Note: the PDK is modified. The flow below ran on ASAP7 with modified .lib files, in which the cells' delays, pin capacitances and power were randomly rescaled. The results are therefore not those of the original ASAP7. The other PDK files (.lef, .gds, wire RC) are unchanged.

[src/rtl/apb_cmd_pkg.sv]
// apb_cmd_pkg: shared encodings for the APB command master.
// State codes and response status bit positions.
package apb_cmd_pkg;

  localparam logic [1:0] ST_IDLE   = 2'd0;
  localparam logic [1:0] ST_SETUP  = 2'd1;
  localparam logic [1:0] ST_ACCESS = 2'd2;
  localparam logic [1:0] ST_RESP   = 2'd3;

  typedef enum logic [1:0] {
    IDLE   = ST_IDLE,
    SETUP  = ST_SETUP,
    ACCESS = ST_ACCESS,
    RESP   = ST_RESP
  } state_t;

  localparam int STS_ERR     = 0;
  localparam int STS_TIMEOUT = 1;
  localparam int STS_W       = 2;

  function automatic logic [STS_W-1:0] sts(
    input logic err,
    input logic tmo
  );
    sts = '0;
    sts[STS_ERR]     = err;
    sts[STS_TIMEOUT] = tmo;
  endfunction

endpackage

[src/rtl/apb_cmd_master_if.sv]
// apb_cmd_master_if: request/response stream plus APB3 bus.
// master = command master view, slave = requester and APB slave view.
interface apb_cmd_master_if #(
  parameter int ADDR_WIDTH = 5,
  parameter int DATA_WIDTH = 8,
  parameter int NUM_SLAVES = 2,
  parameter int SEL_WIDTH  = 1
);

  logic                  REQ_VALID;
  logic                  REQ_READY;
  logic                  REQ_WRITE;
  logic [SEL_WIDTH-1:0]  REQ_SLV;
  logic [ADDR_WIDTH-1:0] REQ_ADDR;
  logic [DATA_WIDTH-1:0] REQ_WDATA;
  logic                  RSP_VALID;
  logic                  RSP_READY;
  logic [DATA_WIDTH-1:0] RSP_RDATA;
  logic                  RSP_ERR;
  logic                  RSP_TIMEOUT;
  logic [NUM_SLAVES-1:0] PSEL;
  logic                  PENABLE;
  logic                  PWRITE;
  logic [ADDR_WIDTH-1:0] PADDR;
  logic [DATA_WIDTH-1:0] PWDATA;
  logic [DATA_WIDTH-1:0] PRDATA;
  logic                  PREADY;
  logic                  PSLVERR;

  modport master (
    input  REQ_VALID, REQ_WRITE, REQ_SLV,
    input  REQ_ADDR, REQ_WDATA, RSP_READY,
    input  PRDATA, PREADY, PSLVERR,
    output REQ_READY, RSP_VALID, RSP_RDATA,
    output RSP_ERR, RSP_TIMEOUT,
    output PSEL, PENABLE, PWRITE,
    output PADDR, PWDATA
  );

  modport slave (
    output REQ_VALID, REQ_WRITE, REQ_SLV,
    output REQ_ADDR, REQ_WDATA, RSP_READY,
    output PRDATA, PREADY, PSLVERR,
    input  REQ_READY, RSP_VALID, RSP_RDATA,
    input  RSP_ERR, RSP_TIMEOUT,
    input  PSEL, PENABLE, PWRITE,
    input  PADDR, PWDATA
  );

endinterface

[src/rtl/apb_cmd_timer.sv]
// apb_cmd_timer: saturating ACCESS wait counter.
// expired is high on the last allowed wait cycle; LIMIT 0 never expires.
module apb_cmd_timer #(
  parameter int LIMIT = 16
) (
  input  logic clk,
  input  logic rst,
  input  logic clr,
  input  logic en,
  output logic expired
);

  localparam int CW = (LIMIT > 1) ? $clog2(LIMIT) : 1;
  localparam logic [CW-1:0] TOP =
    (LIMIT > 0) ? CW'(LIMIT - 1) : {CW{1'b1}};

  logic [CW-1:0] count;

  always_ff @(posedge clk) begin
    if (rst || clr) begin
      count <= '0;
    end else if (en && count != TOP) begin
      count <= count + 1'b1;
    end
  end

  assign expired = (LIMIT > 0) ? (count == TOP) : 1'b0;

endmodule

[src/rtl/apb_cmd_master.sv]
// apb_cmd_master: valid/ready request stream to APB3 SETUP/ACCESS cycles.
// Handles PREADY timeout and out-of-range slave decode errors.
module apb_cmd_master
  import apb_cmd_pkg::*;
#(
  parameter int ADDR_WIDTH = 5,
  parameter int DATA_WIDTH = 8,
  parameter int NUM_SLAVES = 2,
  parameter int SEL_WIDTH  = 1,
  parameter int TIMEOUT    = 16
) (
  input logic              PCLK,
  input logic              PRESET,
  apb_cmd_master_if.master bus
);

  state_t state_q, state_d;

  logic                  write_q;
  logic [SEL_WIDTH-1:0]  slv_q;
  logic [ADDR_WIDTH-1:0] addr_q;
  logic [DATA_WIDTH-1:0] wdata_q;
  logic [DATA_WIDTH-1:0] rdata_q;
  logic [STS_W-1:0]      sts_q;

  logic accept, dec_err;
  logic cap_ok, cap_to, cap_dec;
  logic tmr_clr, tmr_en, tmr_exp;

  assign dec_err = int'(bus.REQ_SLV) >= NUM_SLAVES;

  apb_cmd_timer #(
    .LIMIT(TIMEOUT)
  ) u_timer (
    .clk    (PCLK),
    .rst    (PRESET),
    .clr    (tmr_clr),
    .en     (tmr_en),
    .expired(tmr_exp)
  );

  always_ff @(posedge PCLK) begin
    if (PRESET) begin
      state_q <= IDLE;
    end else begin
      state_q <= state_d;
    end
  end

  always_comb begin
    state_d = state_q;
    accept  = 1'b0;
    cap_ok  = 1'b0;
    cap_to  = 1'b0;
    cap_dec = 1'b0;
    tmr_clr = 1'b0;
    tmr_en  = 1'b0;
    unique case (state_q)
      IDLE: begin
        if (bus.REQ_VALID) begin
          accept  = 1'b1;
          cap_dec = dec_err;
          state_d = dec_err ? RESP : SETUP;
        end
      end
      SETUP: begin
        tmr_clr = 1'b1;
        state_d = ACCESS;
      end
      ACCESS: begin
        // PREADY wins over an expiring timer
        if (bus.PREADY) begin
          cap_ok  = 1'b1;
          state_d = RESP;
        end else if (tmr_exp) begin
          cap_to  = 1'b1;
          state_d = RESP;
        end else begin
          tmr_en = 1'b1;
        end
      end
      RESP: begin
        if (bus.RSP_READY) state_d = IDLE;
      end
      default: state_d = IDLE;
    endcase
  end

  always_ff @(posedge PCLK) begin
    if (PRESET) begin
      write_q <= 1'b0;
      slv_q   <= '0;
      addr_q  <= '0;
      wdata_q <= '0;
      rdata_q <= '0;
      sts_q   <= '0;
    end else begin
      if (accept) begin
        write_q <= bus.REQ_WRITE;
        slv_q   <= bus.REQ_SLV;
        addr_q  <= bus.REQ_ADDR;
        wdata_q <= bus.REQ_WDATA;
      end
      unique case (1'b1)
        cap_ok: begin
          rdata_q <= write_q ? '0 : bus.PRDATA;
          sts_q   <= sts(bus.PSLVERR, 1'b0);
        end
        cap_to, cap_dec: begin
          rdata_q <= '0;
          sts_q   <= sts(1'b1, cap_to);
        end
        default: ;
      endcase
    end
  end

  always_comb begin
    bus.PSEL = '0;
    if (state_q == SETUP || state_q == ACCESS) begin
      for (int i = 0; i < NUM_SLAVES; i++) begin
        bus.PSEL[i] = (slv_q == SEL_WIDTH'(i));
      end
    end
  end

  assign bus.REQ_READY   = (state_q == IDLE);
  assign bus.PENABLE     = (state_q == ACCESS);
  assign bus.RSP_VALID   = (state_q == RESP);
  assign bus.PWRITE      = write_q;
  assign bus.PADDR       = addr_q;
  assign bus.PWDATA      = wdata_q;
  assign bus.RSP_RDATA   = rdata_q;
  assign bus.RSP_ERR     = sts_q[STS_ERR];
  assign bus.RSP_TIMEOUT = sts_q[STS_TIMEOUT];

endmodule

[src/flat_wrapper.sv]
// flat-port wrapper written by rule: the top's interface ports become plain ports
module apb_cmd_master_flat import apb_cmd_pkg::*;
#(
  parameter int ADDR_WIDTH = 5,
  parameter int DATA_WIDTH = 8,
  parameter int NUM_SLAVES = 2,
  parameter int SEL_WIDTH  = 1,
  parameter int TIMEOUT    = 16
)
  (PCLK, PRESET, bus_REQ_VALID, bus_REQ_WRITE, bus_REQ_SLV, bus_REQ_ADDR, bus_REQ_WDATA, bus_RSP_READY, bus_PRDATA, bus_PREADY, bus_PSLVERR, bus_REQ_READY, bus_RSP_VALID, bus_RSP_RDATA, bus_RSP_ERR, bus_RSP_TIMEOUT, bus_PSEL, bus_PENABLE, bus_PWRITE, bus_PADDR, bus_PWDATA);
  apb_cmd_master_if #(.ADDR_WIDTH(ADDR_WIDTH), .DATA_WIDTH(DATA_WIDTH), .NUM_SLAVES(NUM_SLAVES), .SEL_WIDTH(SEL_WIDTH)) bus_i ();
  input logic PCLK;
  input logic PRESET;
  input wire logic [$bits(bus_i.REQ_VALID)-1:0] bus_REQ_VALID;
  input wire logic [$bits(bus_i.REQ_WRITE)-1:0] bus_REQ_WRITE;
  input wire logic [$bits(bus_i.REQ_SLV)-1:0] bus_REQ_SLV;
  input wire logic [$bits(bus_i.REQ_ADDR)-1:0] bus_REQ_ADDR;
  input wire logic [$bits(bus_i.REQ_WDATA)-1:0] bus_REQ_WDATA;
  input wire logic [$bits(bus_i.RSP_READY)-1:0] bus_RSP_READY;
  input wire logic [$bits(bus_i.PRDATA)-1:0] bus_PRDATA;
  input wire logic [$bits(bus_i.PREADY)-1:0] bus_PREADY;
  input wire logic [$bits(bus_i.PSLVERR)-1:0] bus_PSLVERR;
  output wire logic [$bits(bus_i.REQ_READY)-1:0] bus_REQ_READY;
  output wire logic [$bits(bus_i.RSP_VALID)-1:0] bus_RSP_VALID;
  output wire logic [$bits(bus_i.RSP_RDATA)-1:0] bus_RSP_RDATA;
  output wire logic [$bits(bus_i.RSP_ERR)-1:0] bus_RSP_ERR;
  output wire logic [$bits(bus_i.RSP_TIMEOUT)-1:0] bus_RSP_TIMEOUT;
  output wire logic [$bits(bus_i.PSEL)-1:0] bus_PSEL;
  output wire logic [$bits(bus_i.PENABLE)-1:0] bus_PENABLE;
  output wire logic [$bits(bus_i.PWRITE)-1:0] bus_PWRITE;
  output wire logic [$bits(bus_i.PADDR)-1:0] bus_PADDR;
  output wire logic [$bits(bus_i.PWDATA)-1:0] bus_PWDATA;
  assign bus_i.REQ_VALID = bus_REQ_VALID;
  assign bus_i.REQ_WRITE = bus_REQ_WRITE;
  assign bus_i.REQ_SLV = bus_REQ_SLV;
  assign bus_i.REQ_ADDR = bus_REQ_ADDR;
  assign bus_i.REQ_WDATA = bus_REQ_WDATA;
  assign bus_i.RSP_READY = bus_RSP_READY;
  assign bus_i.PRDATA = bus_PRDATA;
  assign bus_i.PREADY = bus_PREADY;
  assign bus_i.PSLVERR = bus_PSLVERR;
  assign bus_REQ_READY = bus_i.REQ_READY;
  assign bus_RSP_VALID = bus_i.RSP_VALID;
  assign bus_RSP_RDATA = bus_i.RSP_RDATA;
  assign bus_RSP_ERR = bus_i.RSP_ERR;
  assign bus_RSP_TIMEOUT = bus_i.RSP_TIMEOUT;
  assign bus_PSEL = bus_i.PSEL;
  assign bus_PENABLE = bus_i.PENABLE;
  assign bus_PWRITE = bus_i.PWRITE;
  assign bus_PADDR = bus_i.PADDR;
  assign bus_PWDATA = bus_i.PWDATA;
  apb_cmd_master #(.ADDR_WIDTH(ADDR_WIDTH), .DATA_WIDTH(DATA_WIDTH), .NUM_SLAVES(NUM_SLAVES), .SEL_WIDTH(SEL_WIDTH), .TIMEOUT(TIMEOUT)) u_core (.PCLK(PCLK), .PRESET(PRESET), .bus(bus_i));
endmodule
[config.mk]
export PLATFORM = asap7
export DESIGN_NAME = apb_cmd_master_flat
export DESIGN_NICKNAME = d
export VERILOG_FILES = /design/src/rtl/apb_cmd_pkg.sv /design/src/rtl/apb_cmd_master_if.sv /design/src/rtl/apb_cmd_timer.sv /design/src/rtl/apb_cmd_master.sv /design/src/flat_wrapper.sv
export SDC_FILE = /design/constraint.sdc
export NUM_CORES = 1
export LEC_CHECK = 0
export BC_NLDM_LIB_FILES = /design/modified/asap7sc7p5t_AO_RVT_FF_nldm_211120.lib /design/modified/asap7sc7p5t_INVBUF_RVT_FF_nldm_220122.lib /design/modified/asap7sc7p5t_OA_RVT_FF_nldm_211120.lib /design/modified/asap7sc7p5t_SIMPLE_RVT_FF_nldm_211120.lib /design/modified/asap7sc7p5t_SEQ_RVT_FF_nldm_220123.lib
export CORE_MARGIN = 1.5
export CORE_UTILIZATION = 60
export CORNER = BC
export CTS_CLUSTER_SIZE = 25
export DETAILED_ROUTE_END_ITERATION = 8
export DONT_BUFFER_PORTS = 1
export GPL_TIMING_DRIVEN = 0
export PLACE_DENSITY = 0.87
export SYNTH_ARGS = -nofsm -noshare
export SYNTH_HDL_FRONTEND = slang
export SYNTH_SLANG_ARGS = --single-unit
[constraint.sdc]
# times in ps, capacitances in fF
create_clock -name PCLK -period 710 [get_ports PCLK]
set_clock_uncertainty 5 [all_clocks]
set_input_delay 0 -clock PCLK [delete_from_list [all_inputs] [get_ports PCLK]]
set_output_delay 0 -clock PCLK [all_outputs]
set_load 2 [all_outputs]
[asap7_excerpts/config.mk]
# From asap7/config.mk (excerpt)
# The design's config.mk overrides what is set with ?=.
export DONT_USE_CELLS          = *x1p*_ASAP7* *xp*_ASAP7*
export DONT_USE_CELLS          += SDF* ICG*
export PLACE_DENSITY ?= 0.60
export MIN_ROUTING_LAYER       ?= M2
export MIN_CLK_ROUTING_LAYER   ?= M4
export MAX_ROUTING_LAYER       ?= M7
[asap7_excerpts/tech.lef]
# From asap7/lef/asap7_tech_1x_201209.lef (excerpt)
LAYER M1
  TYPE ROUTING ;
  DIRECTION VERTICAL ;
  PITCH 0.036 ;
  WIDTH 0.018 ;
END M1
LAYER M2
  TYPE ROUTING ;
  DIRECTION HORIZONTAL ;
  WIDTH 0.018 ;
  PITCH 0.045 0.036 ;
END M2
LAYER M3
  TYPE ROUTING ;
  DIRECTION VERTICAL ;
  PITCH 0.036 ;
  WIDTH 0.018 ;
END M3
LAYER M4
  TYPE ROUTING ;
  DIRECTION HORIZONTAL ;
  PITCH 0.048 ;
  WIDTH 0.024 ;
END M4
LAYER M5
  TYPE ROUTING ;
  DIRECTION VERTICAL ;
  PITCH 0.048 ;
  WIDTH 0.024 ;
END M5
LAYER M6
  TYPE ROUTING ;
  DIRECTION HORIZONTAL ;
  PITCH 0.064 ;
  WIDTH 0.032 ;
END M6
LAYER M7
  TYPE ROUTING ;
  DIRECTION VERTICAL ;
  PITCH 0.064 ;
  WIDTH 0.032 ;
  TYPE ROUTING ;
  DIRECTION VERTICAL ;
END M7
# From asap7/lef/asap7sc7p5t_28_R_1x_220121a.lef (excerpt)
SITE asap7sc7p5t
  CLASS CORE ;
  SIZE 0.054 BY 0.270 ;
END asap7sc7p5t
[asap7_excerpts/setRC.tcl]
# From asap7/setRC.tcl (excerpt)
# kohm/um and fF/um, for estimates until the routed wires are extracted.
set_layer_rc -layer M2 -resistance 4.62311E-02 -capacitance 1.84542E-01
set_layer_rc -layer M3 -resistance 3.63251E-02 -capacitance 1.53955E-01
set_layer_rc -layer M4 -resistance 2.03083E-02 -capacitance 1.89434E-01
set_layer_rc -layer M5 -resistance 1.93005E-02 -capacitance 1.71593E-01
set_layer_rc -layer M6 -resistance 1.18619E-02 -capacitance 1.76146E-01
set_layer_rc -layer M7 -resistance 1.25311E-02 -capacitance 1.47030E-01
set_wire_rc -signal -resistance 3.23151E-02 -capacitance 1.73323E-01
set_wire_rc -clock -resistance 5.13971E-02 -capacitance 1.44549E-01
[asap7_excerpts/modified/cells.lib]
/* modified .lib: these are not the original PDK's values */
/* An excerpt, not the whole library; the values are the modified ones that the flow read. It holds,
   for a selection of cell families, the type with the most instances after synthesis (run 1). It
   also covers part of the worst setup path after layout (run 1). Some of that path's arcs have
   their delay table, with only the index points near the path's slews and loads. Of an arc's
   conditions, only those that set its delay on the path are kept. The other tables are samples, cut
   to their first index points. Units and nominal conditions, the same in each file, are given once.
   Other cells, attributes and tables are omitted. */
/* /design/modified/asap7sc7p5t_AO_RVT_FF_nldm_211120.lib (modified) */
library (asap7sc7p5t_AO_RVT_FF_nldm_211120) {
  delay_model : table_lookup;
  capacitive_load_unit (1,ff);
  leakage_power_unit : "1pW";
  time_unit : "1ps";
  voltage_unit : "1V";
  input_threshold_pct_fall : 50;
  input_threshold_pct_rise : 50;
  nom_voltage : 0.77;
  output_threshold_pct_fall : 50;
  output_threshold_pct_rise : 50;
  slew_lower_threshold_pct_fall : 10;
  slew_lower_threshold_pct_rise : 10;
  slew_upper_threshold_pct_fall : 90;
  slew_upper_threshold_pct_rise : 90;
  lu_table_template (delay_template_7x7_x1) {
    variable_1 : input_net_transition;
    variable_2 : total_output_net_capacitance;
  }
  cell (AO32x1_ASAP7_75t_R) {
    area : 0.11664;
    leakage_power () {
      value : 59.166;
    }
    pin (Y) {
      direction : output;
      function : "(A1 * A2 * A3) + (B1 * B2)";
      max_capacitance : 46.08;
      timing () {
        related_pin : "A2";
        timing_sense : positive_unate;
        timing_type : combinational;
        when : "(A1 * A3 * !B1 * !B2)";
        cell_rise (delay_template_7x7_x1) {
          index_1 ("40, 80, 160");
          index_2 ("0.72, 1.44");
          values ( \
            "32.9708, 36.7123", \
            "38.946, 42.7583", \
            "46.1757, 50.2457" \
          );
        }
      }
    }
    pin (A1) {
      direction : input;
      capacitance : 0.594848;
    }
    pin (A2) {
      direction : input;
      capacitance : 0.502619;
    }
    pin (A3) {
      direction : input;
      capacitance : 0.553669;
    }
    pin (B1) {
      direction : input;
      capacitance : 0.519923;
    }
    pin (B2) {
      direction : input;
      capacitance : 0.474105;
    }
  }
}
/* /design/modified/asap7sc7p5t_INVBUF_RVT_FF_nldm_220122.lib (modified) */
library (asap7sc7p5t_INVBUF_RVT_FF_nldm_211120) {
  lu_table_template (delay_template_7x7_x1) {
    variable_1 : input_net_transition;
    variable_2 : total_output_net_capacitance;
  }
  power_lut_template (power_template_7x7_x1) {
    variable_1 : input_transition_time;
    variable_2 : total_output_net_capacitance;
  }
  cell (BUFx2_ASAP7_75t_R) {
    area : 0.0729;
    leakage_power () {
      value : 41.7497;
    }
    pin (Y) {
      direction : output;
      function : "A";
      max_capacitance : 92.16;
      timing () {
        related_pin : "A";
        timing_sense : positive_unate;
        timing_type : combinational;
        cell_rise (delay_template_7x7_x1) {
          index_1 ("10, 20");
          index_2 ("1.44, 2.88");
          values ( \
            "14.5188, 16.8487", \
            "17.2788, 19.5942" \
          );
        }
      }
    }
    pin (A) {
      direction : input;
      capacitance : 0.750155;
    }
  }
  cell (INVx1_ASAP7_75t_R) {
    area : 0.04374;
    leakage_power () {
      value : 13.0465;
    }
    pin (Y) {
      direction : output;
      function : "!A";
      max_capacitance : 46.08;
      internal_power () {
        related_pin : "A";
        rise_power (power_template_7x7_x1) {
          index_1 ("5, 10");
          index_2 ("0.72, 1.44, 2.88");
          values ( \
            "0.112402, 0.115764, 0.118522", \
            "0.108224, 0.110247, 0.112295" \
          );
        }
      }
    }
    pin (A) {
      direction : input;
      capacitance : 0.861482;
    }
  }
  cell (INVx2_ASAP7_75t_R) {
    area : 0.05832;
    pin (Y) {
      direction : output;
      function : "!A";
      max_capacitance : 92.16;
      timing () {
        related_pin : "A";
        timing_sense : negative_unate;
        timing_type : combinational;
        cell_rise (delay_template_7x7_x1) {
          index_1 ("80, 160, 320");
          index_2 ("1.44, 2.88, 5.76");
          values ( \
            "25.2097, 34.4808, 48.6206", \
            "34.7884, 46.8531, 65.9826", \
            "49.1192, 65.3331, 90.0749" \
          );
        }
      }
    }
    pin (A) {
      direction : input;
      capacitance : 1.66377;
    }
  }
}
/* /design/modified/asap7sc7p5t_OA_RVT_FF_nldm_211120.lib (modified) */
library (asap7sc7p5t_OA_RVT_FF_nldm_211120) {
  lu_table_template (delay_template_7x7_x1) {
    variable_1 : input_net_transition;
    variable_2 : total_output_net_capacitance;
  }
  power_lut_template (power_template_7x7_x1) {
    variable_1 : input_transition_time;
    variable_2 : total_output_net_capacitance;
  }
  cell (OA211x2_ASAP7_75t_R) {
    area : 0.11664;
    leakage_power () {
      value : 73.6129;
    }
    pin (Y) {
      direction : output;
      function : "(A1 * B * C) + (A2 * B * C)";
      max_capacitance : 92.16;
      timing () {
        related_pin : "A1";
        timing_sense : positive_unate;
        timing_type : combinational;
        cell_rise (delay_template_7x7_x1) {
          index_1 ("5, 10, 20");
          index_2 ("1.44, 2.88, 5.76");
          values ( \
            "25.7475, 29.5839, 35.9201", \
            "27.6357, 31.3448, 37.7115", \
            "31.2711, 35.0702, 41.413" \
          );
        }
      }
      internal_power () {
        related_pin : "C";
        when : "(!A1 * A2 * B)";
        rise_power (power_template_7x7_x1) {
          index_1 ("5, 10");
          index_2 ("1.44, 2.88");
          values ( \
            "0.178985, 0.183664", \
            "0.177325, 0.181845" \
          );
        }
      }
    }
    pin (A1) {
      direction : input;
      capacitance : 0.665634;
    }
    pin (A2) {
      direction : input;
      capacitance : 0.701615;
    }
    pin (B) {
      direction : input;
      capacitance : 0.537531;
    }
    pin (C) {
      direction : input;
      capacitance : 0.550131;
    }
  }
}
/* /design/modified/asap7sc7p5t_SIMPLE_RVT_FF_nldm_211120.lib (modified) */
library (asap7sc7p5t_SIMPLE_RVT_FF_nldm_250407) {
  lu_table_template (delay_template_7x7) {
    variable_1 : input_net_transition;
    variable_2 : total_output_net_capacitance;
  }
  cell (AND2x2_ASAP7_75t_R) {
    area : 0.08748;
    cell_leakage_power : 49.3503;
    leakage_power () {
      value : 49.3503;
    }
    pin (Y) {
      direction : output;
      function : "(A * B)";
      max_capacitance : 92.16;
    }
    pin (A) {
      direction : input;
      capacitance : 0.791738;
    }
    pin (B) {
      direction : input;
      capacitance : 0.807815;
    }
  }
  cell (AND3x1_ASAP7_75t_R) {
    area : 0.08748;
    pin (Y) {
      direction : output;
      function : "(A * B * C)";
      max_capacitance : 46.08;
      timing () {
        related_pin : "B";
        timing_sense : positive_unate;
        timing_type : combinational;
        cell_rise (delay_template_7x7) {
          index_1 ("40, 80, 160");
          index_2 ("2.88, 5.76, 11.52, 23.04");
          values ( \
            "33.364, 42.5981, 59.916, 94.0593", \
            "37.9374, 47.1848, 64.6433, 98.9691", \
            "44.61, 53.9081, 71.3123, 105.641" \
          );
        }
      }
    }
    pin (A) {
      direction : input;
      capacitance : 0.914651;
    }
    pin (B) {
      direction : input;
      capacitance : 0.857426;
    }
    pin (C) {
      direction : input;
      capacitance : 0.903584;
    }
  }
  cell (NAND2x1_ASAP7_75t_R) {
    area : 0.08748;
    cell_leakage_power : 46.7346;
    leakage_power () {
      value : 46.7346;
    }
    pin (Y) {
      direction : output;
      function : "(!A) + (!B)";
      max_capacitance : 46.08;
      timing () {
        related_pin : "A";
        timing_sense : negative_unate;
        timing_type : combinational;
        cell_rise (delay_template_7x7) {
          index_1 ("5, 10");
          index_2 ("0.72, 1.44");
          values ( \
            "12.7957, 16.0994", \
            "15.5001, 18.8235" \
          );
        }
      }
    }
    pin (A) {
      direction : input;
      capacitance : 1.26241;
    }
    pin (B) {
      direction : input;
      capacitance : 1.26424;
    }
  }
  cell (NOR2x1_ASAP7_75t_R) {
    area : 0.08748;
    cell_leakage_power : 22.019;
    leakage_power () {
      value : 22.019;
    }
    pin (Y) {
      direction : output;
      function : "(!A * !B)";
      max_capacitance : 46.08;
      timing () {
        related_pin : "A";
        timing_sense : negative_unate;
        timing_type : combinational;
        cell_rise (delay_template_7x7) {
          index_1 ("5, 10, 20");
          index_2 ("0.72, 1.44, 2.88");
          values ( \
            "9.47291, 12.1103, 17.2688", \
            "11.1745, 13.896, 19.0803", \
            "13.3666, 16.6115, 22.372" \
          );
        }
      }
    }
    pin (A) {
      direction : input;
      capacitance : 1.10033;
    }
    pin (B) {
      direction : input;
      capacitance : 1.11523;
    }
  }
  cell (OR4x1_ASAP7_75t_R) {
    area : 0.10206;
    cell_leakage_power : 26.6331;
    leakage_power () {
      value : 26.6331;
    }
    pin (Y) {
      direction : output;
      function : "(A) + (B) + (C) + (D)";
      max_capacitance : 46.08;
      timing () {
        related_pin : "A";
        timing_sense : positive_unate;
        timing_type : combinational;
        cell_rise (delay_template_7x7) {
          index_1 ("5, 10");
          index_2 ("0.72, 1.44, 2.88");
          values ( \
            "10.8746, 13.1199, 17.3309", \
            "12.4284, 14.6764, 18.8997" \
          );
        }
      }
    }
    pin (A) {
      direction : input;
      capacitance : 0.965687;
    }
    pin (B) {
      direction : input;
      capacitance : 0.902058;
    }
    pin (C) {
      direction : input;
      capacitance : 0.900131;
    }
    pin (D) {
      direction : input;
      capacitance : 0.926751;
    }
  }
  cell (XOR2x2_ASAP7_75t_R) {
    area : 0.16038;
    cell_leakage_power : 89.9004;
    leakage_power () {
      value : 89.9004;
    }
    pin (Y) {
      direction : output;
      function : "(A * !B) + (!A * B)";
      max_capacitance : 92.16;
      timing () {
        related_pin : "A";
        timing_sense : non_unate;
        timing_type : combinational;
        cell_rise (delay_template_7x7) {
          index_1 ("5, 10");
          index_2 ("1.44, 2.88");
          values ( \
            "34.9716, 38.8856", \
            "37.1931, 41.1133" \
          );
        }
      }
    }
    pin (A) {
      direction : input;
      capacitance : 1.13524;
    }
    pin (B) {
      direction : input;
      capacitance : 1.23318;
    }
  }
}
/* /design/modified/asap7sc7p5t_SEQ_RVT_FF_nldm_220123.lib (modified) */
library (asap7sc7p5t_SEQ_RVT_FF_nldm_220123) {
  lu_table_template (delay_template_7x7) {
    variable_1 : input_net_transition;
    variable_2 : total_output_net_capacitance;
  }
  power_lut_template (passive_power_template_7x1) {
    variable_1 : input_transition_time;
  }
  cell (DFFHQNx1_ASAP7_75t_R) {
    area : 0.2916;
    leakage_power () {
      value : 63.2932;
    }
    pin (QN) {
      direction : output;
      function : "IQN";
      max_capacitance : 46.08;
      timing () {
        related_pin : "CLK";
        timing_sense : non_unate;
        timing_type : rising_edge;
        cell_fall (delay_template_7x7) {
          index_1 ("10, 20, 40, 80");
          index_2 ("2.88, 5.76, 11.52");
          values ( \
            "79.2948, 95.5954, 122.759", \
            "84.281, 100.587, 127.806", \
            "91.4936, 107.799, 135", \
            "101.008, 117.328, 144.498" \
          );
        }
      }
    }
    pin (CLK) {
      direction : input;
      capacitance : 0.615972;
      internal_power () {
        when : "(!D * !QN)";
        fall_power (passive_power_template_7x1) {
          index_1 ("5, 10, 20");
          values ( \
            "0.364969, 0.362023, 0.359401" \
          );
        }
      }
    }
    pin (D) {
      direction : input;
      capacitance : 0.733193;
    }
    ff (IQN,IQNN) {
      clocked_on : "CLK";
      next_state : "!D";
    }
  }
}
Results with the modified .lib:
## The excerpt's cells in the synthesized netlist (run 1)

Instances and area:

| library cell | number | area of all instances (µm²) |
|---|---|---|
| DFFHQNx1 | 31 | 9.040 |
| INVx1 | 30 | 1.312 |
| OA211x2 | 15 | 1.750 |
| NAND2x1 | 15 | 1.312 |
| AND2x2 | 12 | 1.050 |
| NOR2x1 | 10 | 0.875 |
| AO32x1 | 8 | 0.933 |
| BUFx2 | 5 | 0.364 |
| OR4x1 | 4 | 0.408 |
| AND3x1 | 3 | 0.262 |
| XOR2x2 | 1 | 0.160 |
| INVx2 | 1 | 0.058 |
| types not in the excerpt (18) | 36 | 5.817 |
| total | 171 | 23.343 |

## Cell delays on the worst setup path of the routed design (run 1)

With extracted wires. A load is pins plus wire; the timer also models wire resistance, so a delay can differ from the table's value at that load.

| start of the path | value |
|---|---|
| path type | flip-flop to flip-flop |
| clock arrival at the launching flip-flop | 41.3 ps |

Arc by arc:

| library cell | timing arc | transitions | input wire delay (ps) | input slew (ps) | fanout | load (fF) | arc delay (ps) | arrival at the output (ps) |
|---|---|---|---|---|---|---|---|---|
| DFFHQNx1 | CLK -> QN | rise -> fall | 0.0 | 25.4 | 4 | 7.19 | 109.1 | 150.4 |
| INVx2 | A -> Y | fall -> rise | 0.3 | 85.4 | 5 | 5.00 | 45.8 | 196.5 |
| AND3x1 | B -> Y | rise -> rise | 0.1 | 59.0 | 10 | 8.07 | 51.1 | 247.7 |
| AO32x1 | A2 -> Y | rise -> rise | 1.7 | 61.2 | 1 | 1.24 | 38.8 | 288.3 |
| BUFx2 | A -> Y | rise -> rise | 0.2 | 19.1 | 1 | 0.77 | 15.9 | 304.4 |

| at the end point | value |
|---|---|
| arrival time | 304.4 ps |
| data required time | 736.6 ps |
| setup slack | 432.1 ps |

Results with the modified .lib:
==> results of run 1 <==
-- logic make-up after synthesis --
kind of cell,count (synthesis)
simple gates,51
buf+inv,45
compound gates,43
flops,31
xor+xnor,1
-- power breakdown --
| group | internal, mW | total [mW] | switching (mW) |
|---|---|---|---|
| combinational | 0.0219 | 0.0497 | 0.0278 |
| sequential | 0.0363 | 0.0413 | 0.00499 |
| clock | 0.0238 | 0.0521 | 0.0282 |
-- how the worst max path moves through the flow --
stage | cells after the start | startpoint | to | slack [ps]
2_1_floorplan | 4 | u_core.state_q[1] | u_core.slv_q | 462
3_3_place_gp | 3 | u_core.state_q[1] | u_core.bus.RSP_RDATA[6] | 453
3_5_place_dp | 3 | u_core.state_q[1] | u_core.bus.RSP_RDATA[1] | 453
4_1_cts | 4 | u_core.state_q[1] | u_core.bus.RSP_RDATA[5] | 439
5_1_grt | 4 | u_core.state_q[1] | u_core.bus.RSP_RDATA[1] | 428
6_report | 4 | u_core.state_q[1] | u_core.bus.RSP_RDATA[1] | 432
-- registers in the layout, indices dropped and copies added (netlist names) --
register              cells
u_core.bus.PWDATA         8
u_core.bus.RSP_RDATA      8
u_core.bus.PADDR          5
u_core.u_timer.count      4
u_core.state_q            2
u_core.sts_q              2
u_core.bus.PWRITE         1
u_core.slv_q              1
-- repair_timing --
item / CTS / global route
endpoints found under the hold margin: 31 / 3
endpoints found under the setup margin: 0 / 0
hold buffers: 101 / 3
-- synth_stat cells (3+ instances only) --
master,count,area [µm²]
DFFHQNx1,31,9.04
AND2x2,12,1.05
NAND2x1,15,1.31
OR4x1,4,0.408
AOI221x1,3,0.612
BUFx2,5,0.365
OA31x2,10,2.19
AOI211x1,3,0.525
NOR2x1,10,0.875
BUFx6f,3,0.437
AO32x1,8,0.933
AND3x1,3,0.262
INVx1,30,1.31
OA211x2,15,1.75
-- worst max-delay path, cell delays in order, from the launching register on --
cell      delay [ps]
DFFHQNx1         109
INVx2             46
AND3x1            51
AO32x1            39
BUFx2             16
-- area by class of cell --
class	instances	area, µm²
clock inverter	1	0.0729
sequential	31	9.04
tap	44	1.28
multi-input combinational	95	11.5
timing repair buffer	104	7.58
fill	121	3.83
clock buffer	7	0.773
buffer	12	1.21
inverter	33	1.55
-- routing by layer --
metal / vias to the layer above / wire (µm) / global-route usage (%)
M1: 804 / - / -
M2: 1114 / 195 / 17.7
M3: 175 / 314 / 19.0
M4: 45 / 69 / 3.59
M5: 0 / 38 / 3.57
M6: 0 / 0 / 0
M7: - / 0 / 0
==> impl_results.md, run 1 <==
* Status: completed
* Worst R2R Start: u_core.state_q[1]
* CTS resizes at 0
* Critical R2R Capture: u_core.bus.RSP_RDATA[1]
* First-pass GRT wire length at approximately 1000 µm
* Synth unique cells at 30
* Util after Layout at 89.6%
* Synth Register Bits at 31
* Placed Cells at approximately 220
* Fin crit period at 278 ps
* GRT Residual Overflow at 0
* Detailed placement HPWL at 353 µm
* Vias at about 2100
* Maximum VDD drop at 1.61 mV
* Die width at slightly above 9 µm
* Root Buffer: BUFx2
* Clock Sinks at 31
* Total die area at ~85 µm²
* Setup crit start kind: flip-flop
* Avg WL per Cell at 1.89 µm
* Pwr/cell area at ~4300 nW/µm²
* Final WL at 618 µm
* Worst-path maximum fanout at 10
* Clock Path Buffers at 2
* Seq/Total Area, Yosys at between 30% and 40%
* Syn nets at 200
* Total global-route track usage at roughly 9.1%
* Clk Latency, worst-skew pair at ~41 ps
* Hold path cells at 5
* Hold endpoint: u_core.bus.PWDATA[1]
* Drc violations at 0
* Tot Pwr at 143 µW
* Total core area at ~37 µm²
* Pin count of the biggest net entering global routing at 11
* Design area at ~33 µm²
* Worst EP required at approximately 740 ps
* P_leak at 10.0 nW
* Area after DPL at 24.6 µm²
* Setup WS pre-CTS at 453 ps
* Unrepaired setup endpoints after global routing: no
* Main synth FF type: DFFHQNx1
* Ys Warns at 1
* Setup TNS at 0 ps
* Fin crit share at between 30% and 40%
* Final Hold Vio Count at 0
* H-tree levels at 2
* # diodes at 0
* Count of final max-slew check failures at 0
* Largest family of logic cells by synthesized area: compound AO/OA/AOI/OAI gates
* Gpl congestion at roughly 0.50
* Fin Hold WS at about 4.3 ps
* First DRT Iteration DRCs at 30
* Routed Antenna Nets at 0
* Finished Layout Cells at about 330
* Post-synthesis compound-gate area fraction at approximately 28%
* Adder-Cell Fraction of Synth Area at 0%
* Register-to-Register Path Depth at 4
* Worst slew pin tran at approximately 96 ps
* Cells after Synth at approximately 170
* Worst EP arrival at 304 ps
* Setup violators final at 0
* Initial core utilization at 63.3%
* Syn_area_per_cell at ~0.14 µm²
* Crit end category: flip-flop
* Setup ws final at 432 ps
* Vias per cell at ~6.5
* Max transition margin at a little over two thirds
* Share of synthesized flip-flops with an asynchronous set or reset at 0%
* Area grow syn2layout at 41.6%
* # nets final at 311
* Ports at 58
* Share of cells above drive strength 1 at between 60% and 70%
* CTS tree: built
* XOR/XNOR share of the synthesized area at less than 1%
* Hold path start: bus_REQ_WDATA[1]
* Simple-gate share of the synthesized area at 20.6%
* I/O Buffers at 0
* Maximum clock rate at ~3600 MHz
* Hold Crit Class: primary input to flip-flop
* Clk slew on worst S/H paths at 27 ps
* Most frequent cells in the layout: BUFx2, DFFHQNx1, INVx1
* Worst R2R Setup Slack at between 400 and 500 ps
* Max-cap viol count at 0
* Die outline height at between 9 and 10 µm
* Vias in the first global route at about 2100
* # rows at 22
* Post-CTS setup buffer count at 0
* Total CTS buffers at 5
* Mapped cell area at about 23 µm²
* Detailed Routing Iterations Pass 1 at 3
* Worst Setup Path Type: flip-flop to flip-flop
* Commonest non-fill, non-tap cell in the layout: BUFx2
(Power assumes the default switching activity.)
==> run 2, diff against run 1 <==
- clock period: 710 -> 275 ps (I/O delays scaled with it)
Results with the modified .lib:
==> impl_results.md, run 2 (synthesis gave the netlist of run 1 again) <==
* CTS resizes at 0 (unchanged)
* M4 routed WL at 65 µm (-5.8%)
* Final WL at 630 µm (+1.9%)
* Setup WS pre-CTS at 17.6 ps (-435 ps)
* Worst slew pin tran at 94.0 ps (-1.70 ps)
* Die outline height at 9.24 µm (unchanged)
* Unrepaired setup endpoints after global routing: no
* Worst R2R Start: u_core.state_q[1]
* Sw Pwr at 158 µW (+160%)
* M3 WL at 327 µm (+4.1%)
* Detailed Routing Iterations Pass 1 at 4 (+1)
* Fin crit share at 97.2% (+58 points)
* Placed Cells at 215 (unchanged)
* Clk slew on worst S/H paths at 29 ps (about the same)
* Initial core utilization at 63.3% (unchanged)
* Setup violators final at 0 (unchanged)
* Total core area at 36.9 µm² (unchanged)
* Final Hold Vio Count at 0 (unchanged)
* First-pass GRT wire length at 1030 µm (+3.6%)
* Sw Ratio at 42.7% (+0.069 points)
* Clock Sinks at 31 (unchanged)
* Internal power at 212 µW (+160%)
* Filler cells at 121 (unchanged)
* Commonest non-fill, non-tap cell in the layout: BUFx2
* Worst-path maximum fanout at 10 (unchanged)
* Total global-route track usage at 9.37% (+0.30 points)
* Gpl congestion at 0.499 (unchanged)
* Vias at 2098 (-1.9%)
* Avg WL per Cell at 1.93 µm (+1.9%)
* Critical R2R Capture: u_core.bus.RSP_RDATA[3]
* # nets final at 311 (unchanged)
* Worst EP required at 293 ps (-443 ps)
* First DRT Iteration DRCs at 15 (-50%)
* Hold endpoint: u_core.bus.PWDATA[1]
* Share of cells above drive strength 1 at 60.4% (unchanged)
* Hold-fix buffers at CTS at 101 (unchanged)
* Max transition margin at 70.6% (+0.53 points)
* Worst R2R Setup Slack at 8 ps (-424 ps)
* Routed Antenna Nets at 0 (unchanged)
* P_leak at 9.93 nW (-0.94%)
* GRT Residual Overflow at 0 (unchanged)
* Crit path largest cell delay at 108 ps (about the same)
* Status: completed
* Ports at 58 (unchanged)
* Clk Latency, worst-skew pair at 42 ps (about the same)
* Pwr/cell area at 11200 nW/µm² (+160%)
* M2 WL at 197 µm (+1.0%)
* Vias per cell at 6.42 (-1.9%)
* Die width at 9.24 µm (unchanged)
* Clock Path Buffers at 2 (unchanged)
* Area after DPL at 24.6 µm² (unchanged)
* CP Buf/Inv Count at 1 (-1)
* Finished Layout Cells at 327 (unchanged)
* Total die area at 85.3 µm² (unchanged)
* I/O Buffers at 0 (unchanged)
* Slowest CP cell: DFFHQNx1
* Detailed placement HPWL at 353 µm (unchanged)
* Register-to-Register Path Depth at 3 (-1)
* Maximum VDD drop at 4.11 mV (+160%)
* Drc violations at 0 (unchanged)
* Util after Layout at 89.6% (unchanged)
* Design area at 33.1 µm² (unchanged)
* Crit end category: flip-flop
* # diodes at 0 (unchanged)
* Hold path start: bus_REQ_WDATA[1]
* H-tree levels at 2 (unchanged)
* CTS tree: built
* Fin Hold WS at 3.42 ps (-0.870 ps)
* Count of final max-slew check failures at 0 (unchanged)
* Max-cap viol count at 0 (unchanged)
* Area grow syn2layout at 41.6% (unchanged)
* Hold Crit Class: primary input to flip-flop
* Hold path cells at 5 (unchanged)
* Setup ws final at 7.73 ps (-424 ps)
* Worst Setup Path Type: flip-flop to flip-flop
* Setup TNS at 0 ps (unchanged)
* Maximum clock rate at 3740 MHz (+4.0%)
* Pin count of the biggest net entering global routing at 11 (unchanged)
* Post-CTS setup buffer count at 0 (unchanged)
* Total CTS buffers at 5 (unchanged)
* # rows at 22 (unchanged)
* CP delay by family, top: flip-flops
* Fin crit period at 267 ps (-10.6 ps)
* Worst EP arrival at 285 ps (-19 ps)
* Clock power frac at 36.4% (about the same)
* Gate power share at 34.9% (about the same)
* Vias in the first global route at 2120 (+2.8%)
* Most frequent cells in the layout: BUFx2, DFFHQNx1, INVx1
* Sequential Power Share at 28.7% (-0.2 points)
* Crit path cell chain: INVx2 > AND3x1 > AO32x1
* Root Buffer: BUFx2
* Tot Pwr at 371 µW (+160%)
* Setup crit start kind: flip-flop
==> run 2: cell counts in the layout (fill, tap and decap cells not counted) <==
Identical to the previous run, type by type.
==> run 2: tightest hold or removal path, stage by stage <==
cell     delay (ps)
BUFx2            11
BUFx2            12
BUFx2            12
OA211x2          28
BUFx2            14
==> run 2: layout make-up <==
class	count	area [µm²]	share of cell area (%)
Sequential cell	31	9.04	27.3
Tap cell	44	1.28	3.88
Timing Repair Buffer	104	7.58	22.9
Buffer	12	1.21	3.66
Multi-Input combinational cell	95	11.5	34.9
Inverter	33	1.55	4.68
Clock buffer	7	0.773	2.34
Clock inverter	1	0.0729	0.221
==> run 2: metal layers <==
metal  global-route usage (%)  part of all wire (%)  vias up
M1                          -                     -      803
M2                       17.6                    31     1078
M3                       20.1                    52      172
M4                       3.73                    10       45
M5                       3.87                   6.3        0
M6                          0                     0        0
M7                          0                     0        -
==> run 2: power by group through the flow <==
stage	sequential [mW]	combinational, mW	clock, mW
detailed placement	0.109	0.0864	0
CTS	0.106	0.126	0.134
global route	0.107	0.134	0.140
finish	0.107	0.129	0.135
floorplan	0.109	0.0787	0
global placement	0.109	0.0855	0
==> run 2: worst max path at each step <==
| stage | cells past startpoint | startpoint | slack, ps | end |
|---|---|---|---|---|
| CTS | 3 | u_core.state_q[1] | 11 | u_core.bus.RSP_RDATA[5] |
| global placement | 3 | u_core.state_q[1] | 18 | u_core.bus.RSP_RDATA[6] |
| floorplan | 4 | u_core.state_q[1] | 27 | u_core.slv_q |
| detailed placement | 3 | u_core.state_q[1] | 18 | u_core.bus.RSP_RDATA[1] |
| finish | 3 | u_core.state_q[1] | 8 | u_core.bus.RSP_RDATA[3] |
| global route | 3 | u_core.state_q[1] | 5 | u_core.bus.RSP_RDATA[3] |
